Note: the PDK is modified. The flow below ran on ASAP7 with modified .lib files, in which the cells' delays, pin capacitances and power were randomly rescaled. The results are therefore not those of the original ASAP7. The other PDK files (.lef, .gds, wire RC) are unchanged.

`src/rtl/comparator_3_bits_tracker.sv`:
```
// Window statistics collector for a 3-bit magnitude comparator stream.
// Accumulates gt/eq/lt/illegal counts and max A over WINDOW samples, then holds the summary until it is taken.
module comparator_3_bits_tracker #(
  parameter int WINDOW = 8,
  parameter int CNT_W  = 4
) (
  input  logic             in_clk,
  input  logic             in_rst_n,
  input  logic             in_valid,
  input  logic [2:0]       in_A,
  input  logic [2:0]       in_C,
  output logic             out_accept,
  input  logic             in_ready,
  output logic             out_valid,
  output logic [CNT_W-1:0] out_gt_cnt,
  output logic [CNT_W-1:0] out_eq_cnt,
  output logic [CNT_W-1:0] out_lt_cnt,
  output logic [CNT_W-1:0] out_err_cnt,
  output logic [2:0]       out_max_A
);

  typedef enum logic {ACCUM, HOLD} state_t;

  localparam logic [CNT_W-1:0] LAST_IDX = CNT_W'(WINDOW - 1);
  localparam logic [CNT_W-1:0] ONE      = CNT_W'(1);

  state_t           state;
  logic [CNT_W-1:0] sample_cnt;

  // Handshake outputs are pure state decodes, so neither in_valid nor in_ready reaches an output combinationally.
  assign out_accept = (state == ACCUM);
  assign out_valid  = (state == HOLD);

  // NOTE: sequential state uses non-blocking assignments so every register samples pre-edge values.
  always_ff @(posedge in_clk) begin
    if (!in_rst_n) begin
      state       <= ACCUM;
      sample_cnt  <= '0;
      out_gt_cnt  <= '0;
      out_eq_cnt  <= '0;
      out_lt_cnt  <= '0;
      out_err_cnt <= '0;
      out_max_A   <= '0;
    end else begin
      case (state)
        ACCUM: begin
          if (in_valid) begin
            case (in_C)
              3'b100:  out_gt_cnt  <= out_gt_cnt + ONE;
              3'b010:  out_eq_cnt  <= out_eq_cnt + ONE;
              3'b001:  out_lt_cnt  <= out_lt_cnt + ONE;
              default: out_err_cnt <= out_err_cnt + ONE;
            endcase
            if (in_A > out_max_A) out_max_A <= in_A;
            if (sample_cnt == LAST_IDX) begin
              sample_cnt <= '0;
              state      <= HOLD;
            end else begin
              sample_cnt <= sample_cnt + ONE;
            end
          end
        end
        HOLD: begin
          // Summary stays frozen until downstream takes it; the clear starts the next window from zero.
          if (in_ready) begin
            out_gt_cnt  <= '0;
            out_eq_cnt  <= '0;
            out_lt_cnt  <= '0;
            out_err_cnt <= '0;
            out_max_A   <= '0;
            state       <= ACCUM;
          end
        end
        default: state <= ACCUM;
      endcase
    end
  end

endmodule

```
`config.mk`:
```
export PLATFORM = asap7
export DESIGN_NAME = comparator_3_bits_tracker
export DESIGN_NICKNAME = d
export VERILOG_FILES = /design/src/rtl/comparator_3_bits_tracker.sv
export SDC_FILE = /design/constraint.sdc
export NUM_CORES = 1
export LEC_CHECK = 0
export BUFFER_PORTS_ARGS = -buffer_cell BUFx2_ASAP7_75t_R
export CORE_MARGIN = 1
export CORE_UTILIZATION = 59
export CORNER = WC
export CTS_CLUSTER_DIAMETER = 20
export DETAILED_ROUTE_END_ITERATION = 8
export PLACE_DENSITY = 0.95
export SETUP_SLACK_MARGIN = 20.0
export SYNTH_ARGS = -nofsm -noshare
export SYNTH_HDL_FRONTEND = slang
export SYNTH_SLANG_ARGS = --single-unit
export WC_NLDM_LIB_FILES = /design/modified/asap7sc7p5t_AO_RVT_SS_nldm_211120.lib /design/modified/asap7sc7p5t_INVBUF_RVT_SS_nldm_220122.lib /design/modified/asap7sc7p5t_OA_RVT_SS_nldm_211120.lib /design/modified/asap7sc7p5t_SIMPLE_RVT_SS_nldm_211120.lib /design/modified/asap7sc7p5t_SEQ_RVT_SS_nldm_220123.lib
```
`constraint.sdc`:
```
# times in ps, capacitances in fF
create_clock -name in_clk -period 850 [get_ports in_clk]
set_input_delay 85 -clock in_clk [delete_from_list [all_inputs] [get_ports in_clk]]
set_output_delay 85 -clock in_clk [all_outputs]
set_load 5 [all_outputs]
```
`asap7_excerpts/config.mk`:
```
# Excerpt of asap7/config.mk
# A value set with ?= is a default, which the design's own settings replace.
export DONT_USE_CELLS          = *x1p*_ASAP7* *xp*_ASAP7*
export DONT_USE_CELLS          += SDF* ICG*
export IO_PLACER_H             ?= M4
export IO_PLACER_V             ?= M5
export MIN_ROUTING_LAYER       ?= M2
export MIN_CLK_ROUTING_LAYER   ?= M4
export MAX_ROUTING_LAYER       ?= M7
```
`asap7_excerpts/tech.lef`:
```
# Excerpt of asap7/lef/asap7_tech_1x_201209.lef
LAYER M2
  TYPE ROUTING ;
  DIRECTION HORIZONTAL ;
  WIDTH 0.018 ;
  PITCH 0.045 0.036 ;
END M2
LAYER M3
  TYPE ROUTING ;
  DIRECTION VERTICAL ;
  PITCH 0.036 ;
  WIDTH 0.018 ;
END M3
LAYER M4
  TYPE ROUTING ;
  DIRECTION HORIZONTAL ;
  PITCH 0.048 ;
  WIDTH 0.024 ;
END M4
LAYER M5
  TYPE ROUTING ;
  DIRECTION VERTICAL ;
  PITCH 0.048 ;
  WIDTH 0.024 ;
END M5
LAYER M6
  TYPE ROUTING ;
  DIRECTION HORIZONTAL ;
  PITCH 0.064 ;
  WIDTH 0.032 ;
END M6
LAYER M7
  TYPE ROUTING ;
  DIRECTION VERTICAL ;
  PITCH 0.064 ;
  WIDTH 0.032 ;
  TYPE ROUTING ;
  DIRECTION VERTICAL ;
END M7
# Excerpt of asap7/lef/asap7sc7p5t_28_R_1x_220121a.lef
SITE asap7sc7p5t
  CLASS CORE ;
  SIZE 0.054 BY 0.270 ;
END asap7sc7p5t
```
`asap7_excerpts/setRC.tcl`:
```
# Excerpt of asap7/setRC.tcl
# Resistance in kohm and capacitance in fF, per um of wire. Final timing uses extracted values instead.
set_layer_rc -layer M2 -resistance 4.62311E-02 -capacitance 1.84542E-01
set_layer_rc -layer M3 -resistance 3.63251E-02 -capacitance 1.53955E-01
set_layer_rc -layer M4 -resistance 2.03083E-02 -capacitance 1.89434E-01
set_layer_rc -layer M5 -resistance 1.93005E-02 -capacitance 1.71593E-01
set_layer_rc -layer M6 -resistance 1.18619E-02 -capacitance 1.76146E-01
set_layer_rc -layer M7 -resistance 1.25311E-02 -capacitance 1.47030E-01
set_wire_rc -signal -resistance 3.23151E-02 -capacitance 1.73323E-01
set_wire_rc -clock -resistance 5.13971E-02 -capacitance 1.44549E-01
```
`asap7_excerpts/modified/cells.lib`:
```
/* modified .lib: these are not the original PDK's values */
/* An excerpt, not the whole library; the values are the modified ones that the flow read. Cells:
   for some kinds of gate, the type with the most total area after synthesis (run 1). Some cells of
   the worst setup path after synthesis (run 1) are included. Delay tables are given for some arcs
   of that path, cut to the rows and columns near its slews and loads. Of an arc's conditions, only
   those that set its delay on the path are kept. The other tables are samples, cut to their first
   index points. All files have the units and conditions of the first. Everything else is left out.
   */
/* /design/modified/asap7sc7p5t_AO_RVT_SS_nldm_211120.lib (modified) */
library (asap7sc7p5t_AO_RVT_SS_nldm_211120) {
  delay_model : table_lookup;
  capacitive_load_unit (1,ff);
  leakage_power_unit : "1pW";
  time_unit : "1ps";
  voltage_unit : "1V";
  nom_voltage : 0.63;
  lu_table_template (delay_template_7x7_x1) {
    variable_1 : input_net_transition;
    variable_2 : total_output_net_capacitance;
  }
  cell (AO21x1_ASAP7_75t_R) {
    area : 0.08748;
    leakage_power () {
      value : 718.006;
    }
    pin (Y) {
      direction : output;
      function : "(A1 * A2) + (B)";
      max_capacitance : 46.08;
      timing () {
        related_pin : "A1";
        timing_sense : positive_unate;
        timing_type : combinational;
        cell_rise (delay_template_7x7_x1) {
          index_1 ("5, 10");
          index_2 ("0.72, 1.44");
          values ( \
            "25.5116, 30.9403", \
            "26.8171, 32.249" \
          );
        }
      }
    }
    pin (A1) {
      direction : input;
      capacitance : 0.39617;
    }
    pin (A2) {
      direction : input;
      capacitance : 0.406754;
    }
    pin (B) {
      direction : input;
      capacitance : 0.407439;
    }
  }
}
/* /design/modified/asap7sc7p5t_INVBUF_RVT_SS_nldm_220122.lib (modified) */
library (asap7sc7p5t_INVBUF_RVT_SS_nldm_211120) {
  lu_table_template (delay_template_7x7_x1) {
    variable_1 : input_net_transition;
    variable_2 : total_output_net_capacitance;
  }
  power_lut_template (power_template_7x7_x1) {
    variable_1 : input_transition_time;
    variable_2 : total_output_net_capacitance;
  }
  cell (BUFx2_ASAP7_75t_R) {
    area : 0.0729;
    leakage_power () {
      value : 754.36;
    }
    pin (Y) {
      direction : output;
      function : "A";
      max_capacitance : 92.16;
      timing () {
        related_pin : "A";
        timing_sense : positive_unate;
        timing_type : combinational;
        cell_rise (delay_template_7x7_x1) {
          index_1 ("10, 20, 40, 80");
          index_2 ("1.44, 2.88, 5.76");
          values ( \
            "37.615, 45.2246, 58.8971", \
            "42.7527, 50.2937, 64.1211", \
            "52.4839, 60.0541, 73.8944", \
            "67.0577, 74.8412, 88.8628" \
          );
        }
      }
      internal_power () {
        related_pin : "A";
        rise_power (power_template_7x7_x1) {
          index_1 ("5, 10");
          index_2 ("1.44, 2.88");
          values ( \
            "0.158843, 0.166078", \
            "0.156648, 0.16364" \
          );
        }
      }
    }
    pin (A) {
      direction : input;
      capacitance : 0.369745;
    }
  }
  cell (BUFx6f_ASAP7_75t_R) {
    area : 0.1458;
    pin (Y) {
      direction : output;
      function : "A";
      max_capacitance : 184.32;
      timing () {
        related_pin : "A";
        timing_sense : positive_unate;
        timing_type : combinational;
        cell_rise (delay_template_7x7_x1) {
          index_1 ("80, 160");
          index_2 ("2.88, 5.76, 11.52");
          values ( \
            "60.0074, 65.6227, 75.4262", \
            "78.7241, 84.7967, 94.8974" \
          );
        }
      }
    }
    pin (A) {
      direction : input;
      capacitance : 0.817045;
    }
  }
  cell (INVx1_ASAP7_75t_R) {
    area : 0.04374;
    leakage_power () {
      value : 360.651;
    }
    pin (Y) {
      direction : output;
      function : "!A";
      max_capacitance : 46.08;
      internal_power () {
        related_pin : "A";
        rise_power (power_template_7x7_x1) {
          index_1 ("5, 10, 20");
          index_2 ("0.72, 1.44");
          values ( \
            "0.0882081, 0.0895698", \
            "0.0856866, 0.0876275", \
            "0.0827973, 0.0841392" \
          );
        }
      }
    }
    pin (A) {
      direction : input;
      capacitance : 0.428287;
    }
  }
  cell (INVx2_ASAP7_75t_R) {
    area : 0.05832;
    pin (Y) {
      direction : output;
      function : "!A";
      max_capacitance : 92.16;
      timing () {
        related_pin : "A";
        timing_sense : negative_unate;
        timing_type : combinational;
        cell_fall (delay_template_7x7_x1) {
          index_1 ("20, 40");
          index_2 ("5.76, 11.52, 23.04");
          values ( \
            "41.1934, 65.2772, 113.501", \
            "54.5125, 78.7653, 127.077" \
          );
        }
      }
    }
    pin (A) {
      direction : input;
      capacitance : 0.820926;
    }
  }
}
/* /design/modified/asap7sc7p5t_OA_RVT_SS_nldm_211120.lib (modified) */
library (asap7sc7p5t_OA_RVT_SS_nldm_211120) {
  lu_table_template (delay_template_7x7_x1) {
    variable_1 : input_net_transition;
    variable_2 : total_output_net_capacitance;
  }
  cell (OA211x2_ASAP7_75t_R) {
    area : 0.11664;
    pin (Y) {
      direction : output;
      function : "(A1 * B * C) + (A2 * B * C)";
      max_capacitance : 92.16;
      timing () {
        related_pin : "C";
        timing_sense : positive_unate;
        timing_type : combinational;
        when : "(A1 * !A2 * B)";
        cell_rise (delay_template_7x7_x1) {
          index_1 ("10, 20, 40");
          index_2 ("1.44, 2.88");
          values ( \
            "58.6236, 67.9958", \
            "61.831, 71.2175", \
            "67.4793, 76.7743" \
          );
        }
      }
    }
    pin (A1) {
      direction : input;
      capacitance : 0.380115;
    }
    pin (A2) {
      direction : input;
      capacitance : 0.404379;
    }
    pin (B) {
      direction : input;
      capacitance : 0.306551;
    }
    pin (C) {
      direction : input;
      capacitance : 0.315131;
    }
  }
  cell (OA21x2_ASAP7_75t_R) {
    area : 0.10206;
    leakage_power () {
      value : 948.358;
    }
    pin (Y) {
      direction : output;
      function : "(A1 * B) + (A2 * B)";
      max_capacitance : 92.16;
      timing () {
        related_pin : "B";
        timing_sense : positive_unate;
        timing_type : combinational;
        when : "(A1 * !A2)";
        cell_rise (delay_template_7x7_x1) {
          index_1 ("40, 80, 160");
          index_2 ("1.44, 2.88, 5.76");
          values ( \
            "57.87, 66.2082, 80.7984", \
            "69.7559, 78.3372, 93.1964", \
            "87.0631, 96.0365, 111.156" \
          );
        }
      }
    }
    pin (A1) {
      direction : input;
      capacitance : 0.430924;
    }
    pin (A2) {
      direction : input;
      capacitance : 0.456056;
    }
    pin (B) {
      direction : input;
      capacitance : 0.446551;
    }
  }
}
/* /design/modified/asap7sc7p5t_SIMPLE_RVT_SS_nldm_211120.lib (modified) */
library (asap7sc7p5t_SIMPLE_RVT_SS_nldm_211120) {
  lu_table_template (delay_template_7x7_x1) {
    variable_1 : input_net_transition;
    variable_2 : total_output_net_capacitance;
  }
  cell (AND3x1_ASAP7_75t_R) {
    area : 0.08748;
    leakage_power () {
      value : 768.978;
    }
    pin (Y) {
      direction : output;
      function : "(A * B * C)";
      max_capacitance : 46.08;
      timing () {
        related_pin : "A";
        timing_sense : positive_unate;
        timing_type : combinational;
        cell_rise (delay_template_7x7_x1) {
          index_1 ("5, 10, 20");
          index_2 ("0.72, 1.44");
          values ( \
            "32.6866, 38.6328", \
            "33.9204, 39.8316", \
            "36.7486, 42.6771" \
          );
        }
      }
    }
    pin (A) {
      direction : input;
      capacitance : 0.438934;
    }
    pin (B) {
      direction : input;
      capacitance : 0.408906;
    }
    pin (C) {
      direction : input;
      capacitance : 0.408274;
    }
  }
  cell (NAND2x1_ASAP7_75t_R) {
    area : 0.08748;
    leakage_power () {
      value : 662.935;
    }
    pin (Y) {
      direction : output;
      function : "(!A) + (!B)";
      max_capacitance : 46.08;
      timing () {
        related_pin : "A";
        timing_sense : negative_unate;
        timing_type : combinational;
        cell_rise (delay_template_7x7_x1) {
          index_1 ("40, 80");
          index_2 ("1.44, 2.88");
          values ( \
            "32.8683, 42.5386", \
            "44.4601, 56.8865" \
          );
        }
      }
    }
    pin (A) {
      direction : input;
      capacitance : 0.934148;
    }
    pin (B) {
      direction : input;
      capacitance : 0.933688;
    }
  }
  cell (NOR2x1_ASAP7_75t_R) {
    area : 0.08748;
    leakage_power () {
      value : 513.961;
    }
    pin (Y) {
      direction : output;
      function : "(!A * !B)";
      max_capacitance : 46.08;
      timing () {
        related_pin : "A";
        timing_sense : negative_unate;
        timing_type : combinational;
        cell_rise (delay_template_7x7_x1) {
          index_1 ("5, 10");
          index_2 ("0.72, 1.44");
          values ( \
            "14.7814, 19.7105", \
            "16.5114, 21.4771" \
          );
        }
      }
    }
    pin (A) {
      direction : input;
      capacitance : 0.648741;
    }
    pin (B) {
      direction : input;
      capacitance : 0.659401;
    }
  }
  cell (OR4x1_ASAP7_75t_R) {
    area : 0.10206;
    leakage_power () {
      value : 609.441;
    }
    pin (Y) {
      direction : output;
      function : "(A) + (B) + (C) + (D)";
      max_capacitance : 46.08;
      timing () {
        related_pin : "A";
        timing_sense : positive_unate;
        timing_type : combinational;
        cell_rise (delay_template_7x7_x1) {
          index_1 ("5, 10");
          index_2 ("0.72, 1.44");
          values ( \
            "23.9732, 30.0417", \
            "26.3036, 32.3733" \
          );
        }
      }
    }
    pin (A) {
      direction : input;
      capacitance : 0.371172;
    }
    pin (B) {
      direction : input;
      capacitance : 0.34162;
    }
    pin (C) {
      direction : input;
      capacitance : 0.338922;
    }
    pin (D) {
      direction : input;
      capacitance : 0.351714;
    }
  }
  cell (XNOR2x2_ASAP7_75t_R) {
    area : 0.16038;
    leakage_power () {
      value : 2295.97;
    }
    pin (Y) {
      direction : output;
      function : "(A * B) + (!A * !B)";
      max_capacitance : 92.16;
      timing () {
        related_pin : "A";
        timing_sense : positive_unate;
        timing_type : combinational;
        when : "B";
        cell_rise (delay_template_7x7_x1) {
          index_1 ("5, 10");
          index_2 ("1.44, 2.88");
          values ( \
            "49.3056, 58.405", \
            "51.3518, 60.4544" \
          );
        }
      }
    }
    pin (A) {
      direction : input;
      capacitance : 0.676643;
    }
    pin (B) {
      direction : input;
      capacitance : 0.644093;
    }
  }
}
/* /design/modified/asap7sc7p5t_SEQ_RVT_SS_nldm_220123.lib (modified) */
library (asap7sc7p5t_SEQ_RVT_SS_nldm_220123) {
  lu_table_template (delay_template_7x7) {
    variable_1 : input_net_transition;
    variable_2 : total_output_net_capacitance;
  }
  power_lut_template (passive_power_template_7x1) {
    variable_1 : input_transition_time;
  }
  cell (DFFHQNx1_ASAP7_75t_R) {
    area : 0.2916;
    leakage_power () {
      value : 1731.53;
    }
    pin (QN) {
      direction : output;
      function : "IQN";
      max_capacitance : 46.08;
      timing () {
        related_pin : "CLK";
        timing_sense : non_unate;
        timing_type : rising_edge;
        cell_rise (delay_template_7x7) {
          index_1 ("5, 10, 20");
          index_2 ("5.76, 11.52");
          values ( \
            "166.339, 223.717", \
            "169.063, 226.446", \
            "174.618, 231.989" \
          );
        }
      }
    }
    pin (CLK) {
      direction : input;
      capacitance : 0.366243;
      internal_power () {
        when : "(!D * !QN)";
        fall_power (passive_power_template_7x1) {
          index_1 ("5, 10");
          values ( \
            "0.424224, 0.422247" \
          );
        }
      }
    }
    pin (D) {
      direction : input;
      capacitance : 0.430275;
    }
    ff (IQN,IQNN) {
      clocked_on : "CLK";
      next_state : "!D";
    }
  }
}
```
The following results are with the modified .lib, not the original.
Word level (Yosys, flattened, before mapping) --
Index checks and enable logic that the tools add are counted.
Operators by class: reductions and logical operators 7, magnitude comparators 1, mux-type cells 22, eq/ne operators 11, bitwise operators 1, $add $sub $neg 5
Operator list (number):
- 2-to-1 mux 4 bit | 10
- case mux 4 bit (2 select lines) | 4
- adder 4 x 1 -> 4 bit, second input constant | 5
- AND reduction 3 bit | 5
- 2-to-1 mux 3 bit | 3
- != test 2 x 1 -> 1 bit, second input constant | 4
- != test 2 bit, second input constant | 3
- case mux 3 bit (2 select lines) | 1
- == test 4 x 3 -> 1 bit, second input constant | 1
- == test 3 x 1 -> 1 bit, second input constant | 1
- == test 3 x 2 -> 1 bit, second input constant | 1
- == test 3 bit, second input constant | 1
- > comparator 3 bit | 1
- 2-to-1 mux 1 bit | 3
- OR reduction 3 bit | 1
- case mux 1 bit (2 select lines) | 1
- AND reduction 2 bit | 1
- inverter 1 bit | 1
Storage, ports and cells: flip-flop bits (word level) 24, word-level logic and storage cells 54, output and inout port bits 21, input port bits 10

Logic depth before layout (Yosys ltp) --
Gate-level depths: netlist (run 1).
depth after elaboration 5, gate-level depth with buffers 6, depth with buffers taken out 4

Worst setup path after synthesis (run 1) --
OpenSTA, ideal clock, no wires.
path kind reg2reg, from register state (netlist: out_valid), to register out_max_A[2], buffers on the path 2, slack 300.1 ps, cell stages (with the launch flop) 7, clock period less this slack 549.9 ps, data arrival time 506.6 ps, library setup time 43.3 ps, required time 806.7 ps, cells stage by stage DFFHQNx1 > BUFx6f > INVx2 > NAND2x1 > OA21x2 > OA211x2 > BUFx2
On the way: cells in the longest elaborated chain, start to end 3, elaborated cells on any way between the ends 6, classes of those cells eq/ne: 3; mux: 1; bitwise: 1; reduce/logical: 1
Ends and longest elaborated chain:
- start, declared | line 27 | state_t state;
- start signal, assigned | line 37 | state <= ACCUM;
- start signal, assigned | line 57 | state <= HOLD;
- start signal, assigned | line 71 | state <= ACCUM;
- inverter 1 bit
- != test 2 x 1 -> 1 bit (no source line) / != test 2 bit (equally long branches)
- AND reduction 3 bit (no source line)
- end signal, assigned | line 54 | if (in_A > out_max_A) out_max_A <= in_A;
- end, declared | line 19 | output logic [2:0] out_max_A
Parallel ways exist; a longest one is shown, timed or not. A chain may end at the register's enable or synchronous reset.

Worst setup path in the final report (run 1) --
from register state (netlist: out_valid), to output out_valid
RTL lines:
- end, declared | line 14 | output logic out_valid,
No word-level cell between the ends.

The excerpt's cells in the synthesized netlist (run 1) --
Cells by type:
- DFFHQNx1 | number 24, area of all instances 6.998 um2
- INVx1 | number 25, area of all instances 1.094 um2
- BUFx2 | number 14, area of all instances 1.021 um2
- OA21x2 | number 10, area of all instances 1.021 um2
- AND3x1 | number 10, area of all instances 0.875 um2
- XNOR2x2 | number 5, area of all instances 0.802 um2
- NOR2x1 | number 7, area of all instances 0.612 um2
- OA211x2 | number 5, area of all instances 0.583 um2
- AO21x1 | number 6, area of all instances 0.525 um2
- NAND2x1 | number 5, area of all instances 0.437 um2
- OR4x1 | number 4, area of all instances 0.408 um2
- BUFx6f | number 2, area of all instances 0.292 um2
- INVx2 | number 1, area of all instances 0.058 um2
- other types (17) | number 43, area of all instances 4.884 um2
- total | number 161, area of all instances 19.610 um2

Cell delays on the worst setup path before layout (run 1) --
OpenSTA, ideal clock, no wires.
Launch: path kind reg2reg, launch clock arrival 0.0 ps
Arcs:
- DFFHQNx1 | timing arc CLK to QN, edge in and out rise to rise, input transition 0.0 ps, fanout 2, load 5.82 fF, arc delay 164.2 ps, output arrival 164.2 ps
- BUFx6f | timing arc A to Y, edge in and out rise to rise, input transition 147.8 ps, fanout 10, load 5.99 fF, arc delay 82.3 ps, output arrival 246.5 ps
- INVx2 | timing arc A to Y, edge in and out rise to fall, input transition 36.1 ps, fanout 5, load 6.94 fF, arc delay 56.9 ps, output arrival 303.4 ps
- NAND2x1 | timing arc A to Y, edge in and out fall to rise, input transition 69.3 ps, fanout 6, load 2.38 fF, arc delay 49.0 ps, output arrival 352.4 ps
- OA21x2 | timing arc B to Y, edge in and out rise to rise, input transition 56.9 ps, fanout 1, load 0.32 fF, arc delay 56.3 ps, output arrival 408.7 ps
- OA211x2 | timing arc C to Y, edge in and out rise to rise, input transition 24.7 ps, fanout 1, load 0.37 fF, arc delay 56.2 ps, output arrival 464.9 ps
- BUFx2 | timing arc A to Y, edge in and out rise to rise, input transition 28.9 ps, fanout 1, load 0.43 fF, arc delay 41.8 ps, output arrival 506.6 ps
End of the path: data arrival time 506.6 ps, required time 806.7 ps, slack 300.1 ps

The following results are with the modified .lib, not the original.
==> results.cfg, run 1 <==
[worst_setup_path]
critPathLaunchType = flip-flop
path_delay_family = flip-flops
critPathArrivalTime_ps = 494
slowest_stage = DFFHQNx1
critPathRequiredTime_ps = 765
critPathCaptureType = output pin
crit_chain = INVx2 > BUFx2
cp_max_fo = 11
slowest_delay_ps = 221
critPathBufInv = 2
path_class = reg2out

[cells_and_area]
drive_above_1_share_pct = 40.4
diodes = 0
final_common_cell = BUFx2
area_delta_synth_final_pct = 12.6
most-common-layout-cells = BUFx2 (33), INVx1 (25), DFFHQNx1 (24), OA21x2 (10), AND3x1 (10)
nNetsFinal = 189

[place]
finalWeightedCongestion = 0.500
dp_hpwl_um = 281
io_buffers = 30
place_ws_ps = 370

[sta]
worst_slack_ps = 271
drv_slew = 0
setup_violations = 0
fin_crit_ps = 579
hold_violations = 0
skew_ps = 8.65
fmax_mhz = 1730
tightest_slew_ps = 194
max_slew_margin_pct = 39.5
grt_setup_unrepaired = false
fin_crit_sh_pct = 68.2
setup_tns_ps = 0

[outcome]
status = complete, no violations

[clock_tree]
cts_made_buffers = 3
holdBufCountCts = 0
post-cts-setup-buffer-count = 0
cts.clk_slew.worst_paths_ps = 84
htree_levels = 1
cts_tree = done
cts.sinks = 24
clkLatencyLatePin_ps = 104
cts-root-buf = BUFx2
clock_path_buffers = 2
post_cts_resized = 0

[min_path]
hp-class = in2reg

[power]
p_sw_share_pct = 23.3
ir_drop_mv = 1.95
p_total_mw = 0.0505
p_clk_share_pct = 32.0
seqPwrFrac_pct = 51.9
p_comb_share_pct = 16.1
p_int_mw = 0.0386
powerDensity_nw_per_um2 = 2290
p_switching_mw = 0.0118
p_leak_nw = 139

[logic_synthesis]
synth_seq_area_share_pct = 35.7
synthTopCellsByArea = DFFHQNx1 (36%), INVx1 (5.6%), BUFx2 (5.2%), OA21x2 (5.2%), AND3x1 (4.5%)
syn_area_per_cell_um2 = 0.122
synth_area_um2 = 19.6
synth_cell_types = 30
yosysWarningCount = 1
yosysTopAreaCell = DFFHQNx1
synth_seq_cells = 24
syn_inst = 161
yosys.area.top_type_share_pct = 35.7
synth_nets = 171

[floorplanning]
core_um2 = 32.5
dieArea_um2 = 60.3
initial_core_util_pct = 60.4
rows = 21
die_w_um = 7.77
fp.dieH_um = 7.77
io_pins = 31

[global_route]
grt_max_degree = 22
overflow = 0
grt_pass1_vias = 1399
grt_pass1_wl_um = 581
grtUsageTotal_pct = 7.59

[drt]
vias = 1420
avgRoutedWirePerCell_um = 1.60
routed_wl_um = 352
drc_errors = 0
first_iter_violations = 70
ant_nets = 0
first_pass_iters = 3
vias_per_cell = 6.45

[run]
drv_cap = 0
-- layer usage --
layer	GRT usage (%)	wire, um
M7	0	0
M6	0	0
M5	3.71	23
M2	15.2	120
M3	16.0	179
M4	2.10	28
-- final cells by class --
type                    count  area [um2]
fillers                   169        10.4
well taps                  42        1.22
inverters                  26        1.15
repair buffers             30        2.19
flip-flops and latches     24        7.00
clock buffers               4       0.481
multi-input cells          94        10.0
-- power by group through the flow --
stage	registers (mW)	logic, mW	clock network (mW)
global route	0.0263	0.00851	0.0168
finish	0.0262	0.00815	0.0161
floorplan	0.0271	0.00672	0
detailed placement	0.0272	0.00812	0
CTS	0.0262	0.00814	0.0162
global placement	0.0271	0.00796	0
-- final timing paths --
kind,start,endpoint,slack (ps),cells after the start
worst min register to register,sample_cnt[2],sample_cnt[2],128,2
worst max-delay path,out_valid,out_valid,271,2
worst min-delay path,in_ready,out_valid,18,3
worst max register to register,out_valid,out_gt_cnt[2],347,4
-- sequential cells by signal, indices dropped and copies added (netlist names) --
| register | cells |
|---|---|
| out_max_A | 3 |
| out_err_cnt | 4 |
| out_eq_cnt | 4 |
| out_lt_cnt | 4 |
| out_valid | 1 |
| sample_cnt | 4 |
| out_gt_cnt | 4 |
-- stage by stage --
stage	util, %	hold WS [ps]	cell area (um2)	cells
floorplan	-	98.6	19.6	161
global placement	66.5	126	21.6	216
detailed placement	66.5	129	21.6	216
CTS	68.0	15.9	22.1	220
global route	68.0	11.5	22.1	220
finish	68.0	18.4	22.1	220
-- synth_stat cells, drive strengths merged --
cell type  count
NOR2           7
OA21          10
AND4           2
OAI21          5
AO21           6
OR3            4
DFFHQN        24
AND3          10
AO32           2
OAI22          2
BUF           17
INV           26
AO31           1
AO22           2
OA211          5
NAND2          6
XNOR2          5
OA31           1
AOI21          1
AND5           6
AND2           9
OR4            6
OR2            3
OR5            1
-- worst register-to-register path, stage delays in order, from the launching register on --
cell	delay, ps
DFFHQNx1	221
NAND2x2	51
OR4x1	99
XNOR2x2	79
AND2x2	30
-- cells by family (layout without fill, tap and decap cells) --
| group | after synthesis | count (layout) | share of synthesized area, % |
|---|---|---|---|
| and+or+nand+nor | 54 | 54 | 26.3 |
| buffers and inverters | 43 | 60 | 13.2 |
| AOI/OAI and AO/OA | 35 | 35 | 20.7 |
| DFF | 24 | 24 | 35.7 |
| xor gates and xnor gates | 5 | 5 | 4.09 |
(Power assumes the default switching activity.)
==> run 2: changes to the inputs <==
ABC_AREA = 1   (was unset)
CORE_UTILIZATION = 51   (was 59)
PLACE_DENSITY = 0.88   (was 0.95)
clock period = 470 ps   (was 850 ps; I/O delays follow)
The following results are with the modified .lib, not the original.
==> run 2 against run 1 <==
Net effect: the run now ends with setup timing unresolved; sequential cell count unchanged; global-route usage shrank 0.30 points; count of clock-buffer cells in the layout unchanged; routed wire length rose by 23%; cell count rose by 36%; critical path depth rose by 5; worst setup slack got worse by 280 ps; synthesized cell count grew 17%; register-to-register slack got worse by 350 ps; critical path type is now reg2reg; critical endpoint is now out_err_cnt[0]; largest cell class unchanged.
==> results.cfg, run 2 <==
[cells_and_area]
final_common_cell = BUFx6f
nNetsFinal = 263
drive_above_1_share_pct = 42.1
most-common-layout-cells = BUFx6f (29), AOI21x1 (27), NOR2x1 (26), BUFx2 (26), DFFHQNx1 (23)
utilization_pct = 74.6
diodes = 0
area_delta_synth_final_pct = 41.6

[floorplanning]
initial_core_util_pct = 52.7
dieArea_um2 = 74.2
rows = 24
io_pins = 31
core_um2 = 42.3
die_w_um = 8.61
fp.dieH_um = 8.61

[run]
drv_cap = 0

[logic_synthesis]
synth_seq_area_share_pct = 31.4
synth_nets = 199
yosysTopAreaCell = DFFHQNx1
synth_compound_area_share_pct = 25.6
synthSimpleGateAreaFrac_pct = 31.4
synth_area_um2 = 22.3
synthTopCellsByCount = NOR2x1 (30), INVx1 (29), AOI21x1 (27)
synth_comb_area_leader = simple AND/OR/NAND/NOR gates
ys.flop_type = DFFHQNx1
yosysWarningCount = 1
synth.most_common_cell = NOR2x1
syn_inst = 189
synthTopCellsByArea = DFFHQNx1 (31%), AOI21x1 (14%), NOR2x1 (12%), NAND2x1 (8.2%), INVx1 (5.7%)
syn_area_per_cell_um2 = 0.118
synthAdderAreaFrac_pct = 0
synth_cell_types = 22
yosys.area.top_type_share_pct = 31.4
synth-xor-area-share_pct = 1.44
synth_seq_cells = 24
async_flop_share_pct = 0

[worst_setup_path]
critPathRequiredTime_ps = 556
slowest_stage = DFFHQNx2
crit_path_end = out_err_cnt[0]
reg2regPathDepth = 7
crit_cells = 7
reg2reg_to = out_err_cnt[0]
r2r_setup_slack_ps = -5
critPathBufInv = 2
path_delay_family = flip-flops
cp_max_fo = 6
slowest_delay_ps = 190
critPathLaunch = out_valid
critPathArrivalTime_ps = 561
crit_chain = BUFx6f > NAND2x2 > BUFx6f > AOI21x1 > AOI21x1 > NOR2x1 > NOR3x1
critPathLaunchType = flip-flop
timing.rr.start = out_valid
critPathCaptureType = flip-flop
path_class = reg2reg

[clock_tree]
cts_made_buffers = 3
cts_tree = done
htree_levels = 1
cts.clk_slew.worst_paths_ps = 89
clkLatencyLatePin_ps = 104
cts-root-buf = BUFx2
cts.sinks = 24
clock_path_buffers = 2

[drt]
avgRoutedWirePerCell_um = 1.44
first_pass_iters = 2
dr_wl_m4_um = 27
routed_wl_um = 433
drc_errors = 0
wl_m2_um = 165
first_iter_violations = 7
wl_m3_um = 227
ant_nets = 0
vias_per_cell = 5.58
vias = 1674

[global_route]
grt_pass1_vias = 1635
grt_max_degree = 15
grt_pass1_wl_um = 712
grtUsageTotal_pct = 7.29
overflow = 0

[place]
finalWeightedCongestion = 0.504
dp_hpwl_um = 307
place_ws_ps = 22.9
io_buffers = 30

[sta]
tightest_slew_ps = 155
hold_violations = 0
fin_crit_ps = 475
grt_setup_unrepaired = true
worst_slack_ps = -4.84
drv_slew = 0
fmax_mhz = 2110
skew_ps = 10.8
setup_violations = 4
max_slew_margin_pct = 51.6
fin_crit_sh_pct = 101

[outcome]
status = finished with violations
violations = setup timing

[power]
powerDensity_nw_per_um2 = 3090
p_leak_nw = 225
ir_drop_mv = 0.860

[min_path]
hp-class = in2reg
run 2: area by class of cell:
class / count / area, um2
Timing Repair Buffer: 64 / 7.30
Fill cell: 209 / 10.8
Clock buffer: 4 / 0.481
Inverter: 37 / 1.95
Tap cell: 48 / 1.40
Multi-Input combinational cell: 123 / 13.4
Sequential cell: 24 / 7.01
run 2: kinds of logic (layout without fill, tap and decap cells):
kind of cell	after synthesis	in the layout
buffers and inverters	42	105
DFF	24	24
xor gates and xnor gates	2	2
AOI/OAI and AO/OA	49	49
and+or+nand+nor	72	72
run 2: worst min-delay path by stage:
| stage | start | endpoint | cells past startpoint |
|---|---|---|---|
| detailed placement | in_rst_n | sample_cnt[1] | 2 |
| global placement | in_rst_n | sample_cnt[1] | 2 |
| finish | in_ready | out_valid | 5 |
| global route | in_ready | out_valid | 5 |
| floorplan | in_ready | out_valid | 3 |
| CTS | in_rst_n | sample_cnt[1] | 3 |
run 2: where the power goes:
part           internal, mW  switching [mW]  total (mW)
registers            0.0462        0.000777      0.0470
logic                0.0107          0.0103      0.0212
clock network        0.0160          0.0133      0.0293
run 2: metrics by stage:
step | setup TNS [ps] | hold WS [ps] | cells | instance area [um2] | power [mW]
final | -8.47 | 6.28 | 300 | 31.6 | 0.0975
after global routing | -139 | 3.37 | 300 | 31.6 | 0.100
after CTS | -1.34 | 4.10 | 291 | 30.0 | 0.0952
after detailed placement | 0 | 104 | 268 | 26.5 | 0.0655
after global placement | 0 | 106 | 268 | 26.5 | 0.0653
after floorplan | -51.4 | 66.1 | 189 | 22.5 | 0.0617
run 2: layer usage:
layer  track usage (%)  part of all wire, %  vias up
M1                   -                    -      716
M2                16.1                   38      878
M3                14.6                   52       64
M4                2.47                  6.2       16
M5                2.07                  2.8        0
M6                   0                    0        0
M7                   0                    0        -
run 2: worst min-delay path, delay by kind of cell:
family / cells / cell delay [ps]
simple gates: 1 / 15
compound gates: 1 / 18
buf+inv: 3 / 85
run 2: repair_timing:
item                                   4_1_cts  5_1_grt
endpoints found under the hold margin        9        0
hold buffers                                 7        0
cloned                                       0        0
setup endpoints to repair                   19       34
gates resized for setup                     24       12
pin swaps                                    3        2
setup buffers                               12        9
==> run 3: changes to the inputs <==
GPL_TIMING_DRIVEN = 0   (was unset)
The following results are with the modified .lib, not the original.
==> run 3 against run 2 <==
Net effect: the run still ends with setup timing unresolved; cell count down 1.3%; global-route usage is 0.39 points lower; largest cell class unchanged; first-iteration DRC count up 140%; worst hold slack got worse by 1.6 ps; clock skew rose by 3.1 ps.
==> results.cfg, run 3 (synthesized netlist as in run 2, its figures left out) <==
[cells_and_area]
drive_above_1_share_pct = 40.3
nNetsFinal = 259
fin_area_um2 = 30.5
utilization_pct = 72.1
final_common_cell = BUFx2
layout.area.seq_um2 = 7.01
diodes = 0
area_delta_synth_final_pct = 36.8
most-common-layout-cells = BUFx2 (28), NOR2x1 (27), AOI21x1 (27), DFFHQNx1 (23), BUFx6f (21)
fillers = 227
stdcell_count = 296
multi_input_area_um2 = 13.3

[sta]
grt_setup_unrepaired = true
drv_slew = 0
tightest_slew_ps = 121
max_slew_margin_pct = 62.2
worst_slack_ps = -5.97
skew_ps = 13.9
hold_violations = 0
fin_crit_sh_pct = 101
setup_violations = 4
fin_crit_ps = 476
fmax_mhz = 2100
hold_slack_ps = 4.68

[power]
ir_drop_mv = 1.07
p_leak_nw = 210
p_total_mw = 0.0966
powerDensity_nw_per_um2 = 3160

[worst_setup_path]
critPathArrivalTime_ps = 429
cp_max_fo = 7
timing.rr.start = out_valid
critPathCaptureType = output pin
critPathLaunch = out_valid
critPathLaunchType = flip-flop
critPathRequiredTime_ps = 423
path_class = reg2out

[place]
io_buffers = 29
dp_hpwl_um = 290
dp_cells = 266
finalWeightedCongestion = 0.497
dpl-instance-area_um2 = 26.0

[floorplanning]
io_pins = 31
fp.dieH_um = 8.61
dieArea_um2 = 74.2
core_um2 = 42.3
die_w_um = 8.61
initial_core_util_pct = 52.7
rows = 24

[drt]
first_iter_violations = 17
vias_per_cell = 5.70
ant_nets = 0
avgRoutedWirePerCell_um = 1.36
routed_wl_um = 402
vias = 1687
first_pass_iters = 4
drc_errors = 0

[clock_tree]
clock_path_buffers = 2
cts-root-buf = BUFx2
cts_made_buffers = 3
cts_tree = done
cts.clk_slew.worst_paths_ps = 90
htree_levels = 1
cts.sinks = 24
clkLatencyLatePin_ps = 105

[outcome]
status = finished with violations
violations = setup timing

[run]
drv_cap = 0

[global_route]
grt_max_degree = 15
grt_pass1_vias = 1623
grtUsageTotal_pct = 6.91
overflow = 0
grt_pass1_wl_um = 674

[min_path]
hp-class = in2reg
min-delay-start = in_ready
run 3: cell count changes in the layout (fill, tap and decap cells not counted), moves of 2 or more:
cell / change
AO21x2: -2
BUFx3: +3
BUFx2: +2
BUFx6f: -8
AO21x1: +2
run 3: layout make-up:
| cell class | instances | area share [%] |
|---|---|---|
| inverters | 37 | 6.55 |
| clock buffers | 4 | 1.58 |
| well taps | 48 | 4.59 |
| plain buffers | 5 | 1.48 |
| repair buffers | 55 | 19.1 |
| multi-input cells | 123 | 43.7 |
| flip-flops and latches | 24 | 23.0 |
run 3: repair_timing:
action | CTS | global route
setup endpoints to repair | 20 | 27
setup buffers | 11 | 8
pin swaps | 3 | 6
resized for setup | 17 | 14
hold buffers | 7 | 0
hold endpoints to repair | 8 | 0
run 3: metrics by stage:
step | setup TNS [ps] | setup slack, ps
after global placement | 0 | 16.7
final | -9.78 | -5.97
after floorplan | -51.4 | -17.8
after global routing | -45.1 | -18.5
after CTS | -5.05 | -5.05
after detailed placement | 0 | 15.0
run 3: critical path: stages (launching register included):
cell and delay, ps:
DFFHQNx2 199, INVx5 63, BUFx12f 60
run 3: path summary, 6_finish.rpt:
kind,endpoint,slack [ps],depth (start not counted)
setup reg to reg,out_gt_cnt[1],-2,7
hold / removal,out_valid,5,5
setup / recovery,out_valid,-6,2
hold reg to reg,out_valid,139,2
run 3: power by group:
part | switching [mW] | leakage (nW) | internal, mW
sequential | 0.000827 | 34.4 | 0.0462
clock | 0.0131 | 3.39 | 0.0159
combinational | 0.0101 | 173 | 0.0102
run 3: layer usage:
| layer | wire length (um) | track usage [%] |
|---|---|---|
| M2 | 170 | 15.0 |
| M7 | 0 | 0 |
| M4 | 18 | 1.87 |
| M3 | 203 | 14.4 |
| M5 | 10 | 2.01 |
| M6 | 0 | 0 |
